## src/rtl/parity_accum_mem_if.sv

```systemverilog
// Write-request, row-read-request and row-response bundle for the banked parity store.
interface parity_accum_mem_if #(
  parameter int NUM_BANKS  = 4,
  parameter int LOG2_DEPTH = 6,
  parameter int PARITY_W   = 8,
  parameter int ADDR_W     = LOG2_DEPTH
);
  localparam int ROWS  = (2 ** LOG2_DEPTH) / NUM_BANKS;
  localparam int ROW_W = (ROWS > 1) ? $clog2(ROWS) : 1;

  logic                          wr_req_val;
  logic [ADDR_W-1:0]             wr_req_addr;
  logic [PARITY_W-1:0]           wr_req_data;
  logic                          wr_req_accum;
  logic                          wr_req_rdy;
  logic                          rd_req_val;
  logic [ROW_W-1:0]              rd_req_row;
  logic                          rd_req_clear;
  logic                          rd_req_rdy;
  logic                          rd_resp_val;
  logic [NUM_BANKS*PARITY_W-1:0] rd_resp_data;
  logic                          rd_resp_rdy;

  modport master (
    output wr_req_val, wr_req_addr, wr_req_data, wr_req_accum,
    output rd_req_val, rd_req_row, rd_req_clear, rd_resp_rdy,
    input  wr_req_rdy, rd_req_rdy, rd_resp_val, rd_resp_data
  );

  modport slave (
    input  wr_req_val, wr_req_addr, wr_req_data, wr_req_accum,
    input  rd_req_val, rd_req_row, rd_req_clear, rd_resp_rdy,
    output wr_req_rdy, rd_req_rdy, rd_resp_val, rd_resp_data
  );
endinterface

```

## src/rtl/parity_accum_mem.sv

```systemverilog
// Banked GF(2^m) parity store: overwrite/XOR-accumulate word writes, whole-row reads
// with optional clear-on-read, self-zeroing after reset.
module parity_accum_mem #(
  parameter int NUM_BANKS  = 4,
  parameter int LOG2_DEPTH = 6,
  parameter int PARITY_W   = 8,
  parameter int ADDR_W     = LOG2_DEPTH
) (
  input  logic              clk,
  input  logic              rst,
  parity_accum_mem_if.slave bus
);
  localparam int LOG2_NB    = (NUM_BANKS > 1) ? $clog2(NUM_BANKS) : 0;
  localparam int BANK_W     = (NUM_BANKS > 1) ? $clog2(NUM_BANKS) : 1;
  localparam int ROWS       = (2 ** LOG2_DEPTH) / NUM_BANKS;
  localparam int ROW_W      = (ROWS > 1) ? $clog2(ROWS) : 1;
  localparam int ROW_DATA_W = NUM_BANKS * PARITY_W;

  typedef enum logic [0:0] {ST_INIT = 1'b0, ST_RUN = 1'b1} state_t;

  function automatic logic [PARITY_W-1:0] gf_add(input logic [PARITY_W-1:0] a,
                                                 input logic [PARITY_W-1:0] b);
    return a ^ b;
  endfunction

  state_t                state_r;
  logic [ROW_W-1:0]      init_row_r;
  logic                  s1_val_r;
  logic                  s1_accum_r;
  logic [BANK_W-1:0]     s1_bank_r;
  logic [ROW_W-1:0]      s1_row_r;
  logic [PARITY_W-1:0]   s1_data_r;
  logic [PARITY_W-1:0]   s1_rdata_r;
  logic                  clr_val_r;
  logic [ROW_W-1:0]      clr_row_r;
  logic [PARITY_W-1:0]   mem_r [NUM_BANKS][ROWS];
  logic [ROW_DATA_W-1:0] fifo_r [2];
  logic                  wptr_r;
  logic                  rptr_r;
  logic [1:0]            count_r;

  logic [BANK_W-1:0]     wr_bank_s;
  logic [ROW_W-1:0]      wr_row_s;
  logic                  rd_rdy_s;
  logic                  rd_acc_s;
  logic                  wr_rdy_s;
  logic                  wr_acc_s;
  logic                  pop_s;
  logic [ROW_W-1:0]      raddr_s;
  logic [ROW_W-1:0]      waddr_s;
  logic [PARITY_W-1:0]   wdata_s;
  logic [NUM_BANKS-1:0]  wen_s;
  logic [PARITY_W-1:0]   s1_new_s;
  logic [PARITY_W-1:0]   rd_word_s [NUM_BANKS];
  logic [ROW_DATA_W-1:0] row_data_s;

  assign wr_bank_s = BANK_W'(bus.wr_req_addr & ADDR_W'(NUM_BANKS - 1));
  assign wr_row_s  = ROW_W'(bus.wr_req_addr >> LOG2_NB);

  // A read owns the shared RAM read port and a clearing read owns the next write slot.
  assign rd_rdy_s = (state_r == ST_RUN) && (count_r < 2'd2);
  assign rd_acc_s = bus.rd_req_val && rd_rdy_s;
  assign wr_rdy_s = (state_r == ST_RUN) && !(rd_acc_s && (bus.wr_req_accum || bus.rd_req_clear));
  assign wr_acc_s = bus.wr_req_val && wr_rdy_s;
  assign pop_s    = (count_r != 2'd0) && bus.rd_resp_rdy;
  assign raddr_s  = rd_acc_s ? bus.rd_req_row : wr_row_s;
  assign s1_new_s = s1_accum_r ? gf_add(s1_rdata_r, s1_data_r) : s1_data_r;

  assign bus.wr_req_rdy   = wr_rdy_s;
  assign bus.rd_req_rdy   = rd_rdy_s;
  assign bus.rd_resp_val  = (count_r != 2'd0);
  assign bus.rd_resp_data = fifo_r[rptr_r];

  // Write-port owner: init zeroing, then a pending clear, then the S1 write.
  always_comb begin
    waddr_s = s1_row_r;
    wdata_s = s1_new_s;
    wen_s   = '0;
    if (state_r == ST_INIT) begin
      waddr_s = init_row_r;
      wdata_s = '0;
      wen_s   = '1;
    end else if (clr_val_r) begin
      waddr_s = clr_row_r;
      wdata_s = '0;
      wen_s   = '1;
    end else if (s1_val_r) begin
      wen_s[s1_bank_r] = 1'b1;
    end else begin
      wen_s = '0;
    end
  end

  // RAM read with forwarding of the word being written this cycle; bank 0 lands in the MSBs.
  always_comb begin
    row_data_s = '0;
    for (int b = 0; b < NUM_BANKS; b++) begin
      if (wen_s[b] && (waddr_s == raddr_s)) begin
        rd_word_s[b] = wdata_s;
      end else begin
        rd_word_s[b] = mem_r[b][raddr_s];
      end
      row_data_s[(NUM_BANKS-b)*PARITY_W-1 -: PARITY_W] = rd_word_s[b];
    end
  end

  // Bank RAM write ports.
  always_ff @(posedge clk) begin
    for (int b = 0; b < NUM_BANKS; b++) begin
      if (wen_s[b]) begin
        mem_r[b][waddr_s] <= wdata_s;
      end
    end
  end

  // Pipeline payload and response storage; qualified by the reset-controlled valids.
  always_ff @(posedge clk) begin
    if (wr_acc_s) begin
      s1_bank_r  <= wr_bank_s;
      s1_row_r   <= wr_row_s;
      s1_data_r  <= bus.wr_req_data;
      s1_accum_r <= bus.wr_req_accum;
      s1_rdata_r <= rd_word_s[wr_bank_s];
    end
    if (rd_acc_s) begin
      fifo_r[wptr_r] <= row_data_s;
      clr_row_r      <= bus.rd_req_row;
    end
  end

  // Control FSM, pipeline valids and response FIFO pointers.
  always_ff @(posedge clk) begin
    if (rst) begin
      state_r    <= ST_INIT;
      init_row_r <= '0;
      s1_val_r   <= 1'b0;
      clr_val_r  <= 1'b0;
      count_r    <= 2'd0;
      wptr_r     <= 1'b0;
      rptr_r     <= 1'b0;
    end else begin
      case (state_r)
        ST_INIT: begin
          if (init_row_r == ROW_W'(ROWS - 1)) begin
            state_r <= ST_RUN;
          end else begin
            init_row_r <= init_row_r + ROW_W'(1);
          end
        end
        ST_RUN:  state_r <= ST_RUN;
        default: state_r <= ST_INIT;
      endcase
      s1_val_r  <= wr_acc_s;
      clr_val_r <= rd_acc_s && bus.rd_req_clear;
      if (rd_acc_s) begin
        wptr_r <= ~wptr_r;
      end
      if (pop_s) begin
        rptr_r <= ~rptr_r;
      end
      case ({rd_acc_s, pop_s})
        2'b10:   count_r <= count_r + 2'd1;
        2'b01:   count_r <= count_r - 2'd1;
        default: count_r <= count_r;
      endcase
    end
  end
endmodule

```

## src/flat_wrapper.sv

```systemverilog
// flat-port wrapper written by rule: the top's interface ports become plain ports
module parity_accum_mem_flat 
#(
  parameter int NUM_BANKS  = 4,
  parameter int LOG2_DEPTH = 6,
  parameter int PARITY_W   = 8,
  parameter int ADDR_W     = LOG2_DEPTH
)
  (clk, rst, bus_wr_req_val, bus_wr_req_addr, bus_wr_req_data, bus_wr_req_accum, bus_rd_req_val, bus_rd_req_row, bus_rd_req_clear, bus_rd_resp_rdy, bus_wr_req_rdy, bus_rd_req_rdy, bus_rd_resp_val, bus_rd_resp_data);
  parity_accum_mem_if #(.NUM_BANKS(NUM_BANKS), .LOG2_DEPTH(LOG2_DEPTH), .PARITY_W(PARITY_W), .ADDR_W(ADDR_W)) bus_i ();
  input  logic clk;
  input  logic rst;
  input wire logic [$bits(bus_i.wr_req_val)-1:0] bus_wr_req_val;
  input wire logic [$bits(bus_i.wr_req_addr)-1:0] bus_wr_req_addr;
  input wire logic [$bits(bus_i.wr_req_data)-1:0] bus_wr_req_data;
  input wire logic [$bits(bus_i.wr_req_accum)-1:0] bus_wr_req_accum;
  input wire logic [$bits(bus_i.rd_req_val)-1:0] bus_rd_req_val;
  input wire logic [$bits(bus_i.rd_req_row)-1:0] bus_rd_req_row;
  input wire logic [$bits(bus_i.rd_req_clear)-1:0] bus_rd_req_clear;
  input wire logic [$bits(bus_i.rd_resp_rdy)-1:0] bus_rd_resp_rdy;
  output wire logic [$bits(bus_i.wr_req_rdy)-1:0] bus_wr_req_rdy;
  output wire logic [$bits(bus_i.rd_req_rdy)-1:0] bus_rd_req_rdy;
  output wire logic [$bits(bus_i.rd_resp_val)-1:0] bus_rd_resp_val;
  output wire logic [$bits(bus_i.rd_resp_data)-1:0] bus_rd_resp_data;
  assign bus_i.wr_req_val = bus_wr_req_val;
  assign bus_i.wr_req_addr = bus_wr_req_addr;
  assign bus_i.wr_req_data = bus_wr_req_data;
  assign bus_i.wr_req_accum = bus_wr_req_accum;
  assign bus_i.rd_req_val = bus_rd_req_val;
  assign bus_i.rd_req_row = bus_rd_req_row;
  assign bus_i.rd_req_clear = bus_rd_req_clear;
  assign bus_i.rd_resp_rdy = bus_rd_resp_rdy;
  assign bus_wr_req_rdy = bus_i.wr_req_rdy;
  assign bus_rd_req_rdy = bus_i.rd_req_rdy;
  assign bus_rd_resp_val = bus_i.rd_resp_val;
  assign bus_rd_resp_data = bus_i.rd_resp_data;
  parity_accum_mem #(.NUM_BANKS(NUM_BANKS), .LOG2_DEPTH(LOG2_DEPTH), .PARITY_W(PARITY_W), .ADDR_W(ADDR_W)) u_core (.clk(clk), .rst(rst), .bus(bus_i));
endmodule
```

## config.mk

```make
export PLATFORM = asap7
export DESIGN_NAME = parity_accum_mem_flat
export DESIGN_NICKNAME = d
export VERILOG_FILES = /design/src/rtl/parity_accum_mem_if.sv /design/src/rtl/parity_accum_mem.sv /design/src/flat_wrapper.sv
export SDC_FILE = /design/constraint.sdc
export NUM_CORES = 1
export LEC_CHECK = 0
export CAP_MARGIN = 5
export CELL_PAD_IN_SITES_DETAIL_PLACEMENT = 0
export CELL_PAD_IN_SITES_GLOBAL_PLACEMENT = 1
export CORE_MARGIN = 1
export CORE_UTILIZATION = 55
export CORNER = BC
export DETAILED_ROUTE_END_ITERATION = 7
export DONT_BUFFER_PORTS = 1
export GPL_ROUTABILITY_DRIVEN = 0
export PLACE_DENSITY_LB_ADDON = 0.15
export SLEW_MARGIN = 20
export SYNTH_ARGS = -nofsm -noshare
export SYNTH_HDL_FRONTEND = slang
export SYNTH_SLANG_ARGS = --single-unit
```

## constraint.sdc

```tcl
# times in ps, capacitances in fF
create_clock -name clk -period 825 [get_ports clk]
set_input_delay 41.25 -clock clk [delete_from_list [all_inputs] [get_ports clk]]
set_output_delay 41.25 -clock clk [all_outputs]
set_load 5 [all_outputs]
```

## Word-level counts from Yosys, hierarchy flattened

Memories as Yosys holds them, arrays and structs flattened. A register that Yosys moved wholly into a read port is not among the register bits.
Index checks and enable logic that the tools add are counted.

| operators by class | value |
|---|---|
| eq/ne operators | 4 |
| bitwise operators | 8 |
| muxes and demuxes | 47 |
| reductions and logical operators | 18 |
| $lt $le $gt $ge | 7 |
| $add $sub $neg | 3 |

Operators with widths:

| operator | count |
|---|---|
| two-way mux 128 bit | 4 |
| two-way mux 8 bit | 18 |
| binary-select mux 8 bit (select 4 bit) | 4 |
| demux 8 bit (select 4 bit) | 1 |
| two-way mux 4 bit | 6 |
| binary-select mux 8 bit (select 2 bit) | 1 |
| logical AND 1 bit | 13 |
| greater-or-equal comparator 5 bit (second input constant) | 2 |
| two-way mux 1 bit | 10 |
| NOT 4 -> 5 bit | 2 |
| bitwise XOR 8 bit | 1 |
| less-than comparator 5 x 1 -> 1 bit (second input constant) | 1 |
| adder 4 x 1 -> 4 bit (second input constant) | 1 |
| equality test 4 bit | 1 |
| equality test 4 bit (second input constant) | 1 |
| NOT 1 bit | 4 |
| one-hot mux 2 bit (2 select lines) | 1 |
| nonzero test 2 bit | 2 |
| greater-or-equal comparator 3 bit (second input constant) | 1 |
| less-than comparator 2 x 3 -> 1 bit (second input constant) | 1 |
| NOT 2 -> 3 bit | 1 |
| adder 2 x 1 -> 2 bit (second input constant) | 1 |
| demux 1 bit (select 2 bit) | 1 |
| equality test 2 x 1 -> 1 bit (second input constant) | 1 |
| other kinds (8) | 8 |

| storage, ports and cells | value |
|---|---|
| memories kept | 2 |
| register bits | 38 |
| word-level logic and storage cells | 102 |
| input bits | 25 |
| memory bits (writable) | 576 |

Memories:

| memory | words | width | read ports | clocked after Yosys merged registers in | wr ports | RTL line | RTL |
|---|---|---|---|---|---|---|---|
| u_core.mem_r | 4 | 128 | 4 | 0 | 4 | parity_accum_mem.sv:36 | `logic [PARITY_W-1:0] mem_r [NUM_BANKS][ROWS];` |
| u_core.fifo_r | 2 | 32 | 1 | 1 | 1 | parity_accum_mem.sv:37 | `logic [ROW_DATA_W-1:0] fifo_r [2];` |

## Logic depth before layout (Yosys ltp)

Gate-level depths: netlist of run 1.

| depth | value |
|---|---|
| word-level depth | 12 |
| mapped depth | 13 |
| depth with buffers taken out | 9 |

## Worst setup path before layout of run 1

OpenSTA, ideal clock, no wires.

| timing | value |
|---|---|
| path kind | input-to-reg |
| start | input bus_rd_req_val |
| end | register u_core.s1_rdata_r[1] |
| library setup time | 15.2 ps |
| stages | 11 |
| path slack | 523.2 ps |
| data required time | 809.8 ps |
| arrival time | 286.7 ps |
| path through | BUFx6f INVx5 OR3x1 BUFx2 AOI21x1 XNOR2x2 OR5x1 OA211x2 AOI21x1 OA22x2 OA211x2 |

| between the ends | value |
|---|---|
| cells in the longest elaborated chain, start to end | 10 |
| elaborated cells between the ends (all ways) | 31 |

Ends and longest elaborated chain:

| item | RTL line | RTL |
|---|---|---|
| start, declared | flat_wrapper.sv:17 | `input wire logic [$bits(bus_i.rd_req_val)-1:0] bus_rd_req_val;` |
| logical AND 1 bit (*) | parity_accum_mem.sv:62 | `assign rd_acc_s = bus.rd_req_val && rd_rdy_s;` |
| two-way mux 4 bit | parity_accum_mem.sv:66 | `assign raddr_s = rd_acc_s ? bus.rd_req_row : wr_row_s;` |
| NOT 4 -> 5 bit (implied by the code) | parity_accum_mem.sv:101 | `rd_word_s[b] = mem_r[b][raddr_s];` |
| binary-select mux 8 bit (select 4 bit) | parity_accum_mem.sv:101 |  |
| two-way mux 8 bit (implied by the code) (2 in a row) | parity_accum_mem.sv:101 |  |
| two-way mux 8 bit | parity_accum_mem.sv:98 | `if (wen_s[b] && (waddr_s == raddr_s)) begin` |
| binary-select mux 8 bit (select 2 bit) | parity_accum_mem.sv:123 | `s1_rdata_r <= rd_word_s[wr_bank_s];` |
| two-way mux 8 bit (implied by the code) (2 in a row) | parity_accum_mem.sv:123 |  |
| end signal, assigned | parity_accum_mem.sv:123 |  |
| end, declared | parity_accum_mem.sv:33 | `logic [PARITY_W-1:0] s1_rdata_r;` |

Every way passes the cells marked *; elsewhere a longest branch is shown, timed or not. The select of a mux whose other input is x is not followed.
A chain may end at the register's enable or synchronous reset.

## Worst setup path after layout of run 1

| timing | value |
|---|---|
| start | register u_core.state_r |
| end | register u_core.s1_rdata_r[7] |

| between the ends | value |
|---|---|
| cells in the longest elaborated chain, start to end | 11 |
| elaborated cells between the ends (all ways) | 35 |

Ends and longest elaborated chain:

| item | RTL line | RTL |
|---|---|---|
| start, declared | parity_accum_mem.sv:26 | `state_t state_r;` |
| start signal, assigned | parity_accum_mem.sv:134 | `state_r <= ST_INIT;` |
| start signal, assigned | parity_accum_mem.sv:145 | `state_r <= ST_RUN;` |
| start signal, assigned | parity_accum_mem.sv:150 | `ST_RUN: state_r <= ST_RUN;` |
| logical AND 1 bit | parity_accum_mem.sv:61 | `assign rd_rdy_s = (state_r == ST_RUN) && (count_r < 2'd2);` |
| logical AND 1 bit | parity_accum_mem.sv:62 |  |
| two-way mux 4 bit | parity_accum_mem.sv:66 |  |
| NOT 4 -> 5 bit (implied by the code) | parity_accum_mem.sv:101 |  |
| binary-select mux 8 bit (select 4 bit) | parity_accum_mem.sv:101 |  |
| two-way mux 8 bit (implied by the code) (2 in a row) | parity_accum_mem.sv:101 |  |
| two-way mux 8 bit | parity_accum_mem.sv:98 |  |
| binary-select mux 8 bit (select 2 bit) | parity_accum_mem.sv:123 |  |
| two-way mux 8 bit (implied by the code) (2 in a row) | parity_accum_mem.sv:123 |  |

Several ways; a longest one is shown, not always the timed one. The select of a mux whose other input is x is not followed.

==> impl_metrics.ini, run 1 <==
[status]
status = finished, final reports clean

[grt]
grt_pass1_wl_mm = 15.6
grtUsageTotal = 0.140
grt_pass1_vias = 25500
globalRoutem4Util = 0.0353
top_usage_layer = M2
globalRoutem2Util = 0.345
grt_max_degree = 147
grt.overflow.total = 0
grt_util_m3 = 0.285

[placed_design]
placed_area_um2 = 416
port_buffers = 0
hpwl_mm = 6.47
dp_cells = 3257

[route]
vias_per_cell = 8.84
first_iter_violations = 720
dr.pass1.iters = 4
ant_nets = 0
totalWireLength_mm = 10.8
wl_per_cell_um = 3.18
drc = 0
vias = 30000

[logic_synthesis]
async_flop_share = 0
synthesis.nets = 3299
synth_cells = 3274
yosys-top-cells-area = DFFHQNx1 42%, OA21x2 9.4%, NAND2x1 9.4%
yosys-top-cells-count = 615 x DFFHQNx1, 461 x NAND2x1, 440 x AO21x1, 396 x OA21x2, 267 x BUFx2
synth_top_flop_cell = DFFHQNx1
synth.top_cell.area_share = 0.418
seq_area_frac_synth = 0.418
syn_area_um2 = 429
yosysWarnings = 1
synth.most_common_cell = DFFHQNx1
synth_area_leader_cell = DFFHQNx1
synth_seq_cells = 615
yosys.cell_types.count = 43
syn_area_per_cell_um2 = 0.131

[pwr]
ir_drop_mv = 2.80
switchingPower_uw = 852
power_frac_seq = 0.503
clockPowerShare = 0.279
powerDensity_mw_per_mm2 = 7300
sw_frac_of_total = 0.267
fin_total_pwr_uw = 3200
p_leak_uw = 0.280
combPwrFrac = 0.218
p_int_uw = 2340

[clocking]
clk_latency_ps = 73
numCtsBuffers = 35
ctsResizeCount = 0
cts_tree = done
cts.clk_slew.worst_paths_ps = 14
cts_buffer_depth = 3
htree_levels = 2
cts.sinks = 615
root_buffer = BUFx8

[final_layout]
utilization = 0.565
finalInstanceArea_um2 = 438
antennaDiodeCount = 0
layoutNonFillerInstCount = 3394
syn_to_final_growth_pct = 2.06
fin_nets = 3134
drive_gt1_frac = 0.251

[critical_path]
crit_type = flop to flop
path_max_fanout = 48
critPathLaunchType = flop
end_kind = flop
crit_arrival_ps = 630
crit_required_ps = 886

[timing]
finalCritPeriodShare = 0.690
setup_viol = 0
min_period_ps = 570
max_freq_ghz = 1.76
skew_ps = 7.60
rsz0062_at_grt = false
worst_pin_slew_ps = 247
tns_ps = 0
hold_viol_final = 0
final_max_slew_viol_count = 0
maxSlewHeadroom = 0.228

[hold_path]
hold_class = input pin to flop

[run]
cap_violations = 0

[floorplan]
coreArea_um2 = 775
die_h_um = 29.9
die_x_um = 29.9
num_rows = 103
dieArea_um2 = 895
ios = 60
start_util = 0.553
==> cell families (layout without fill, tap and decap cells) <==
family / after synthesis / count (layout) / synth area share
flops: 615 / 615 / 0.418
buf+inv: 377 / 239 / 0.0605
xor+xnor: 9 / 9 / 0.00337
simple gates: 1143 / 1143 / 0.236
compound gates: 1130 / 1130 / 0.282
==> repair_timing <==
item | in CTS | in global routing
hold buffers | 69 | 0
endpoints found under the hold margin | 37 | 0
setup buffers | 0 | 0
==> worst max-delay path, stage by stage, from the launching register on <==
cell and delay [ps]:
DFFHQNx1 74, INVx2 45, AO31x2 74, NAND2x2 73, BUFx3 50, AO221x1 42
OA211x2 26, OA33x2 35, OAI21x1 15, OR3x1 15, AND4x1 22
==> cells in the final DEF (no fill, tap or decap), types with 7 or more instances in the layout <==
cell      instances
BUFx3            15
AOI21x1          42
AND3x1          204
AND2x2          114
AO21x1          440
NAND2x1         461
OR3x1            38
AO221x1          87
AND3x2            7
INVx1            79
AND4x1           27
BUFx2            75
OA211x2          48
BUFx16f          35
AOI22x1          15
XNOR2x2           9
OA21x2          396
DFFHQNx1        614
OA31x2           17
BUFx12            8
NOR2x1          261
OAI21x1          20
AO22x1           17
AOI211x1         22
OR2x2             8
==> metrics by stage <==
stage	setup WS, ps	hold WS [ps]
detailed placement	296	36.9
global placement	301	36.9
finish	255	6.21
global route	257	1.57
CTS	293	0.368
floorplan	523	34.6
==> power groups by stage <==
stage	Clock (uW)	Combinational, uW	Sequential, uW
2_1_floorplan	0	629	1630
3_3_place_gp	0	674	1640
6_report	892	698	1610
4_1_cts	894	692	1610
5_1_grt	923	724	1620
3_5_place_dp	0	679	1640
==> worst paths after layout <==
kind	cells past startpoint	startpoint	slack, ps	to
worst max register to register	10	u_core.state_r	255	u_core.s1_rdata_r[7]
worst min register to register	1	u_core.s1_rdata_r[6]	40	u_core.s1_rdata_r[6]
worst max-delay path	10	u_core.state_r	255	u_core.s1_rdata_r[7]
worst min-delay path	4	bus_wr_req_data[3]	6	u_core.s1_data_r[3]
==> routing by layer <==
| metal | wire length, um | part of all wire |
|---|---|---|
| M7 | 0 | 0 |
| M6 | 4 | 0.00037 |
| M5 | 169 | 0.016 |
| M4 | 1210 | 0.11 |
| M3 | 5160 | 0.48 |
| M2 | 4260 | 0.39 |
==> flip-flops by register name (all words and copies together), names as in the netlist, 2 cells and up, named ones only <==
register           flops
u_core.fifo_r         64
u_core.init_row_r      4
u_core.s1_rdata_r      8
u_core.clr_row_r       4
u_core.s1_row_r        4
u_core.mem_r         512
u_core.s1_bank_r       2
u_core.s1_data_r       8
u_core.count_r         2
==> layout make-up <==
cell class / count / area [um^2]
sequential: 615 / 179
timing repair buffer: 93 / 8.35
multi-input combinational: 2282 / 224
clock buffer: 56 / 13.8
tap: 258 / 7.52
inverter: 82 / 3.67
fill: 3841 / 337
clock inverter: 8 / 1.30
Power figures use the tool's default switching activity.
==> run 2: changes to the inputs <==
--- a/config.mk
+++ b/config.mk
@@ -9,7 +9,7 @@
 export CELL_PAD_IN_SITES_DETAIL_PLACEMENT = 0
 export CELL_PAD_IN_SITES_GLOBAL_PLACEMENT = 1
 export CORE_MARGIN = 1
-export CORE_UTILIZATION = 55
+export CORE_UTILIZATION = 51
 export CORNER = BC
 export DETAILED_ROUTE_END_ITERATION = 7
 export DONT_BUFFER_PORTS = 1
==> constraint.sdc (replaced) <==
# times in ps, capacitances in fF
create_clock -name clk -period 588 [get_ports clk]
set_input_delay 29.4 -clock clk [delete_from_list [all_inputs] [get_ports clk]]
set_output_delay 29.4 -clock clk [all_outputs]
set_load 5 [all_outputs]
==> run 2 against run 1 <==
Net effect: first-iteration DRC count grew 4.2%; worst hold slack got worse by 0.41 ps; flip-flop and latch count is the same; maximum frequency is 7.8% higher; via count rose by 0.97%; cell area is 0.64% higher; clock skew rose by 5.1 ps; critical path depth up 1.
==> impl_metrics.ini, run 2 (synthesis gave the netlist of run 1 again) <==
[pwr]
ir_drop_mv = 3.79
powerDensity_mw_per_mm2 = 10100
p_leak_uw = 0.283
fin_total_pwr_uw = 4470

[timing]
min_period_ps = 528
worst_pin_slew_ps = 260
worst_slack_ps = 59.5
final_max_slew_viol_count = 0
hold_viol_final = 0
finalCritPeriodShare = 0.899
skew_ps = 12.7
maxSlewHeadroom = 0.187
max_freq_ghz = 1.89
setup_viol = 0
tns_ps = 0
rsz0062_at_grt = false

[clocking]
htree_levels = 1
cts.clk_slew.worst_paths_ps = 20
cts_tree = done
cts_buffer_depth = 3
numCtsBuffers = 31
cts.sinks = 615
clk_latency_ps = 86
root_buffer = BUFx8

[placed_design]
placed_area_um2 = 417
hpwl_mm = 6.73
port_buffers = 0
pre_cts_slack_ps = 150
dp_cells = 3275

[floorplan]
dieArea_um2 = 961
die_x_um = 31.0
ios = 60
start_util = 0.513
num_rows = 107
coreArea_um2 = 836
die_h_um = 31.0

[final_layout]
final_common_cell = DFFHQNx1
layoutNonFillerInstCount = 3448
finalInstanceArea_um2 = 440
largest_register = u_core.mem_r
final_cell_mix = 614 x DFFHQNx1, 461 x NAND2x1, 440 x AO21x1, 396 x OA21x2, 261 x NOR2x1
biggestRegsByFlops = u_core.mem_r (512), u_core.fifo_r (64)
syn_to_final_growth_pct = 2.72
fin_nets = 3181
antennaDiodeCount = 0
largest_register_ff_count = 512
drive_gt1_frac = 0.261

[grt]
grtUsageTotal = 0.131
grt.overflow.total = 0
grt_pass1_vias = 25200
grt_max_degree = 96
grt_pass1_wl_mm = 15.8

[critical_path]
timing.rr.end = u_core.s1_rdata_r[6]
crit_chain = INVx2 > AO31x2 > BUFx6f > BUFx6f > AND3x1 > OA33x2 > OA211x2 > AO21x1 > AO21x1 > OA22x2 > AOI22x1
crit_arrival_ps = 592
end_kind = flop
path_max_fanout = 87
critPathLaunchType = flop
worst_path_max_delay_cell = DFFHQNx1
timing.rr.start = u_core.state_r
crit_type = flop to flop
regToRegSetupSlack_ps = 60
crit_required_ps = 651
reg2regPathDepth = 11
max_stage_delay_ps = 79
startpoint = u_core.state_r
cp-endpoint = u_core.s1_rdata_r[6]

[route]
first_iter_violations = 750
vias_per_cell = 8.78
drc = 0
wl_per_cell_um = 3.17
vias = 30300
totalWireLength_mm = 10.9
dr.pass1.iters = 4
ant_nets = 0

[hold_path]
hold_class = input pin to flop
hp-start = bus_wr_req_data[4]

[run]
cap_violations = 0

[status]
status = finished, final reports clean
run 2: worst min path at each step:
stage,end,slack [ps],cells after the start
4_1_cts,u_core.s1_data_r[6],1,6
2_1_floorplan,u_core.clr_val_r,29,1
3_5_place_dp,u_core.init_row_r[3],26,1
3_3_place_gp,u_core.init_row_r[3],25,1
5_1_grt,u_core.clr_val_r,4,6
6_report,u_core.s1_data_r[4],6,6
run 2: timing repair:
item / 4_1_cts / 5_1_grt
gates resized for setup: 0 / 0
hold buffers: 114 / 0
setup buffers: 0 / 0
hold endpoints to repair: 43 / 0
run 2: critical path: cells and delay by family (launching register included):
family          cells  cell delay, ps
buf+inv             3             114
compound gates      7             163
flops               1              79
simple gates        1              35
run 2: layer usage:
layer,vias up,global-route usage,share of wire,wire [um]
M4,136,0.0315,0.11,1150
M3,2048,0.260,0.47,5110
M2,17000,0.335,0.41,4510
M7,-,0,0,0
M1,11100,-,-,-
M6,0,0,0,0
M5,2,0.0139,0.013,147
run 2: metrics by stage:
step	hold WS, ps	util
global placement	25.3	0.499
global route	4.15	0.527
CTS	1.33	0.526
floorplan	28.9	-
finish	5.80	0.527
detailed placement	25.6	0.499
run 2: area by class of cell:
cell class                      count  area [um^2]
Clock buffer                       48         13.4
Clock inverter                      9        0.758
Fill cell                        4153          396
Inverter                           82         3.67
Multi-Input combinational cell   2282          224
Sequential cell                   615          179
Tap cell                          268         7.81
Timing Repair Buffer              144         11.8
run 2: report_power, final:
group | internal (uW) | switching [uW] | total, uW | leakage, uW
Combinational | 583 | 403 | 987 | 0.181
Clock | 662 | 571 | 1230 | 0.0139
Sequential | 2050 | 204 | 2250 | 0.0883
==> run 3: changes to the inputs <==
--- a/config.mk
+++ b/config.mk
@@ -15,6 +15,7 @@
 export DONT_BUFFER_PORTS = 1
 export GPL_ROUTABILITY_DRIVEN = 0
 export PLACE_DENSITY_LB_ADDON = 0.15
+export RECOVER_POWER = 25
 export SLEW_MARGIN = 20
 export SYNTH_ARGS = -nofsm -noshare
 export SYNTH_HDL_FRONTEND = slang
==> run 3 against run 2 <==
Net effect: the flow now finishes with violations (max-capacitance violations, max-slew violations); combinational power about the same; core utilization fell by 0.075 points; die area is the same; worst hold slack hardly changed; register-to-register slack worse by 38 ps; clock power about the same; total power barely moved; final cell count is the same; count of clock-buffer cells in the layout unchanged; sequential power hardly changed; maximum frequency fell by 6.6%.
==> impl_metrics.ini, run 3 (synthesis gave the netlist of run 1 again) <==
[status]
status = complete, but fails checks
violations = max-capacitance violations, max-slew violations

[clocking]
cts_buffer_depth = 3
clk_latency_ps = 84
cts_tree = done
cts_setup_buffers = 0
numCtsBuffers = 31
root_buffer = BUFx8
htree_levels = 1
cts.sinks = 615
cts.clk_slew.worst_paths_ps = 15
ctsResizeCount = 0

[hold_path]
hold_class = input pin to flop
hp-start = bus_rd_req_clear

[final_layout]
fillers = 4159
antennaDiodeCount = 0
fin_nets = 3181
largest_register_ff_count = 512
utilization = 0.526
final_common_cell = DFFHQNx1
largest_register = u_core.mem_r
syn_to_final_growth_pct = 2.57
biggestRegsByFlops = u_core.mem_r (512), u_core.fifo_r (64)
drive_gt1_frac = 0.259
final_cell_mix = 615 x DFFHQNx1, 461 x NAND2x1, 440 x AO21x1, 396 x OA21x2, 261 x NOR2x1
layoutNonFillerInstCount = 3448

[timing]
min_period_ps = 566
hold_viol_final = 0
worst_hold_slack_ps = 5.80
worst_slack_ps = 21.9
rsz0062_at_grt = false
setup_viol = 0
max_freq_ghz = 1.77
tns_ps = 0
worst_pin_slew_ps = 385
final_max_slew_viol_count = 56
finalCritPeriodShare = 0.963
skew_ps = 12.4
maxSlewHeadroom = -0.202

[critical_path]
end_kind = flop
startpoint = u_core.state_r
crit_arrival_ps = 629
crit_required_ps = 651
timing.rr.start = u_core.state_r
crit_type = flop to flop
critPathLaunchType = flop
path_max_fanout = 87

[route]
drc = 0
wl_per_cell_um = 3.16
totalWireLength_mm = 10.9
first_iter_violations = 721
vias = 30200
dr.pass1.iters = 4
ant_nets = 0
vias_per_cell = 8.75

[floorplan]
coreArea_um2 = 836
ios = 60
die_h_um = 31.0
num_rows = 107
dieArea_um2 = 961
die_x_um = 31.0
start_util = 0.513

[pwr]
ir_drop_mv = 3.80
p_leak_uw = 0.281
powerDensity_mw_per_mm2 = 10200

[grt]
grt_pass1_vias = 25200
grt_pass1_wl_mm = 15.8
grtUsageTotal = 0.131
grt_util_m3 = 0.260
grt_max_degree = 96
grt.overflow.total = 0
top_usage_layer = M2
globalRoutem4Util = 0.0315
globalRoutem2Util = 0.335

[run]
cap_violations = 2

[placed_design]
hpwl_mm = 6.73
port_buffers = 0
pre_cts_slack_ps = 150
dp_cells = 3275
[run 3: cell count changes in the layout (fill, tap and decap cells not counted), moves of 2 or more]
cell and change:
AND3x2 -5, BUFx3 -5, BUFx2 +7, INVx2 -2
AND3x1 +5, INVx1 +2
[run 3: path summary, 6_finish.rpt]
kind | to | slack [ps] | depth (start not counted)
worst min-delay path | u_core.clr_val_r | 6 | 6
worst min register to register | u_core.s1_rdata_r[6] | 38 | 1
worst max register to register | u_core.s1_rdata_r[6] | 22 | 11
worst max-delay path | u_core.s1_rdata_r[6] | 22 | 11
[run 3: report_power, final]
| group | switching (uW) | total (uW) | internal, uW |
|---|---|---|---|
| logic | 403 | 987 | 583 |
| registers | 204 | 2250 | 2050 |
| clock network | 570 | 1230 | 662 |
[run 3: final cells by class]
cell class	count	area [um^2]	area share
clock inverter	9	0.758	0.00172
tap	268	7.81	0.0178
clock buffer	48	13.4	0.0305
inverter	82	3.65	0.00829
sequential	615	179	0.408
multi-input combinational	2282	224	0.508
timing repair buffer	144	11.3	0.0257
[run 3: through the flow]
stage	power [uW]	cell area, um^2
2_1_floorplan	3170	429
3_3_place_gp	3250	417
3_5_place_dp	3250	417
4_1_cts	4470	440
5_1_grt	4570	440
6_report	4470	440
[run 3: worst max-delay path, stage by stage (launching register included)]
cell and delay (ps):
DFFHQNx1 77, INVx1 61, AO31x2 33, BUFx6f 23, BUFx6f 50, AND3x1 36, OA33x2 31, OA211x2 28
AO21x1 15, AO21x1 24, OA22x2 26, AOI22x1 10
[run 3: metal layers]
| metal | part of all wire | routed length [um] |
|---|---|---|
| M4 | 0.11 | 1180 |
| M2 | 0.41 | 4470 |
| M5 | 0.013 | 140 |
| M7 | 0 | 0 |
| M3 | 0.47 | 5110 |
| M6 | 0.00046 | 5 |
[run 3: repair_timing]
action                                  4_1_cts  5_1_grt
endpoints found under the setup margin        0        0
endpoints found under the hold margin        43        0
hold buffers                                114        0
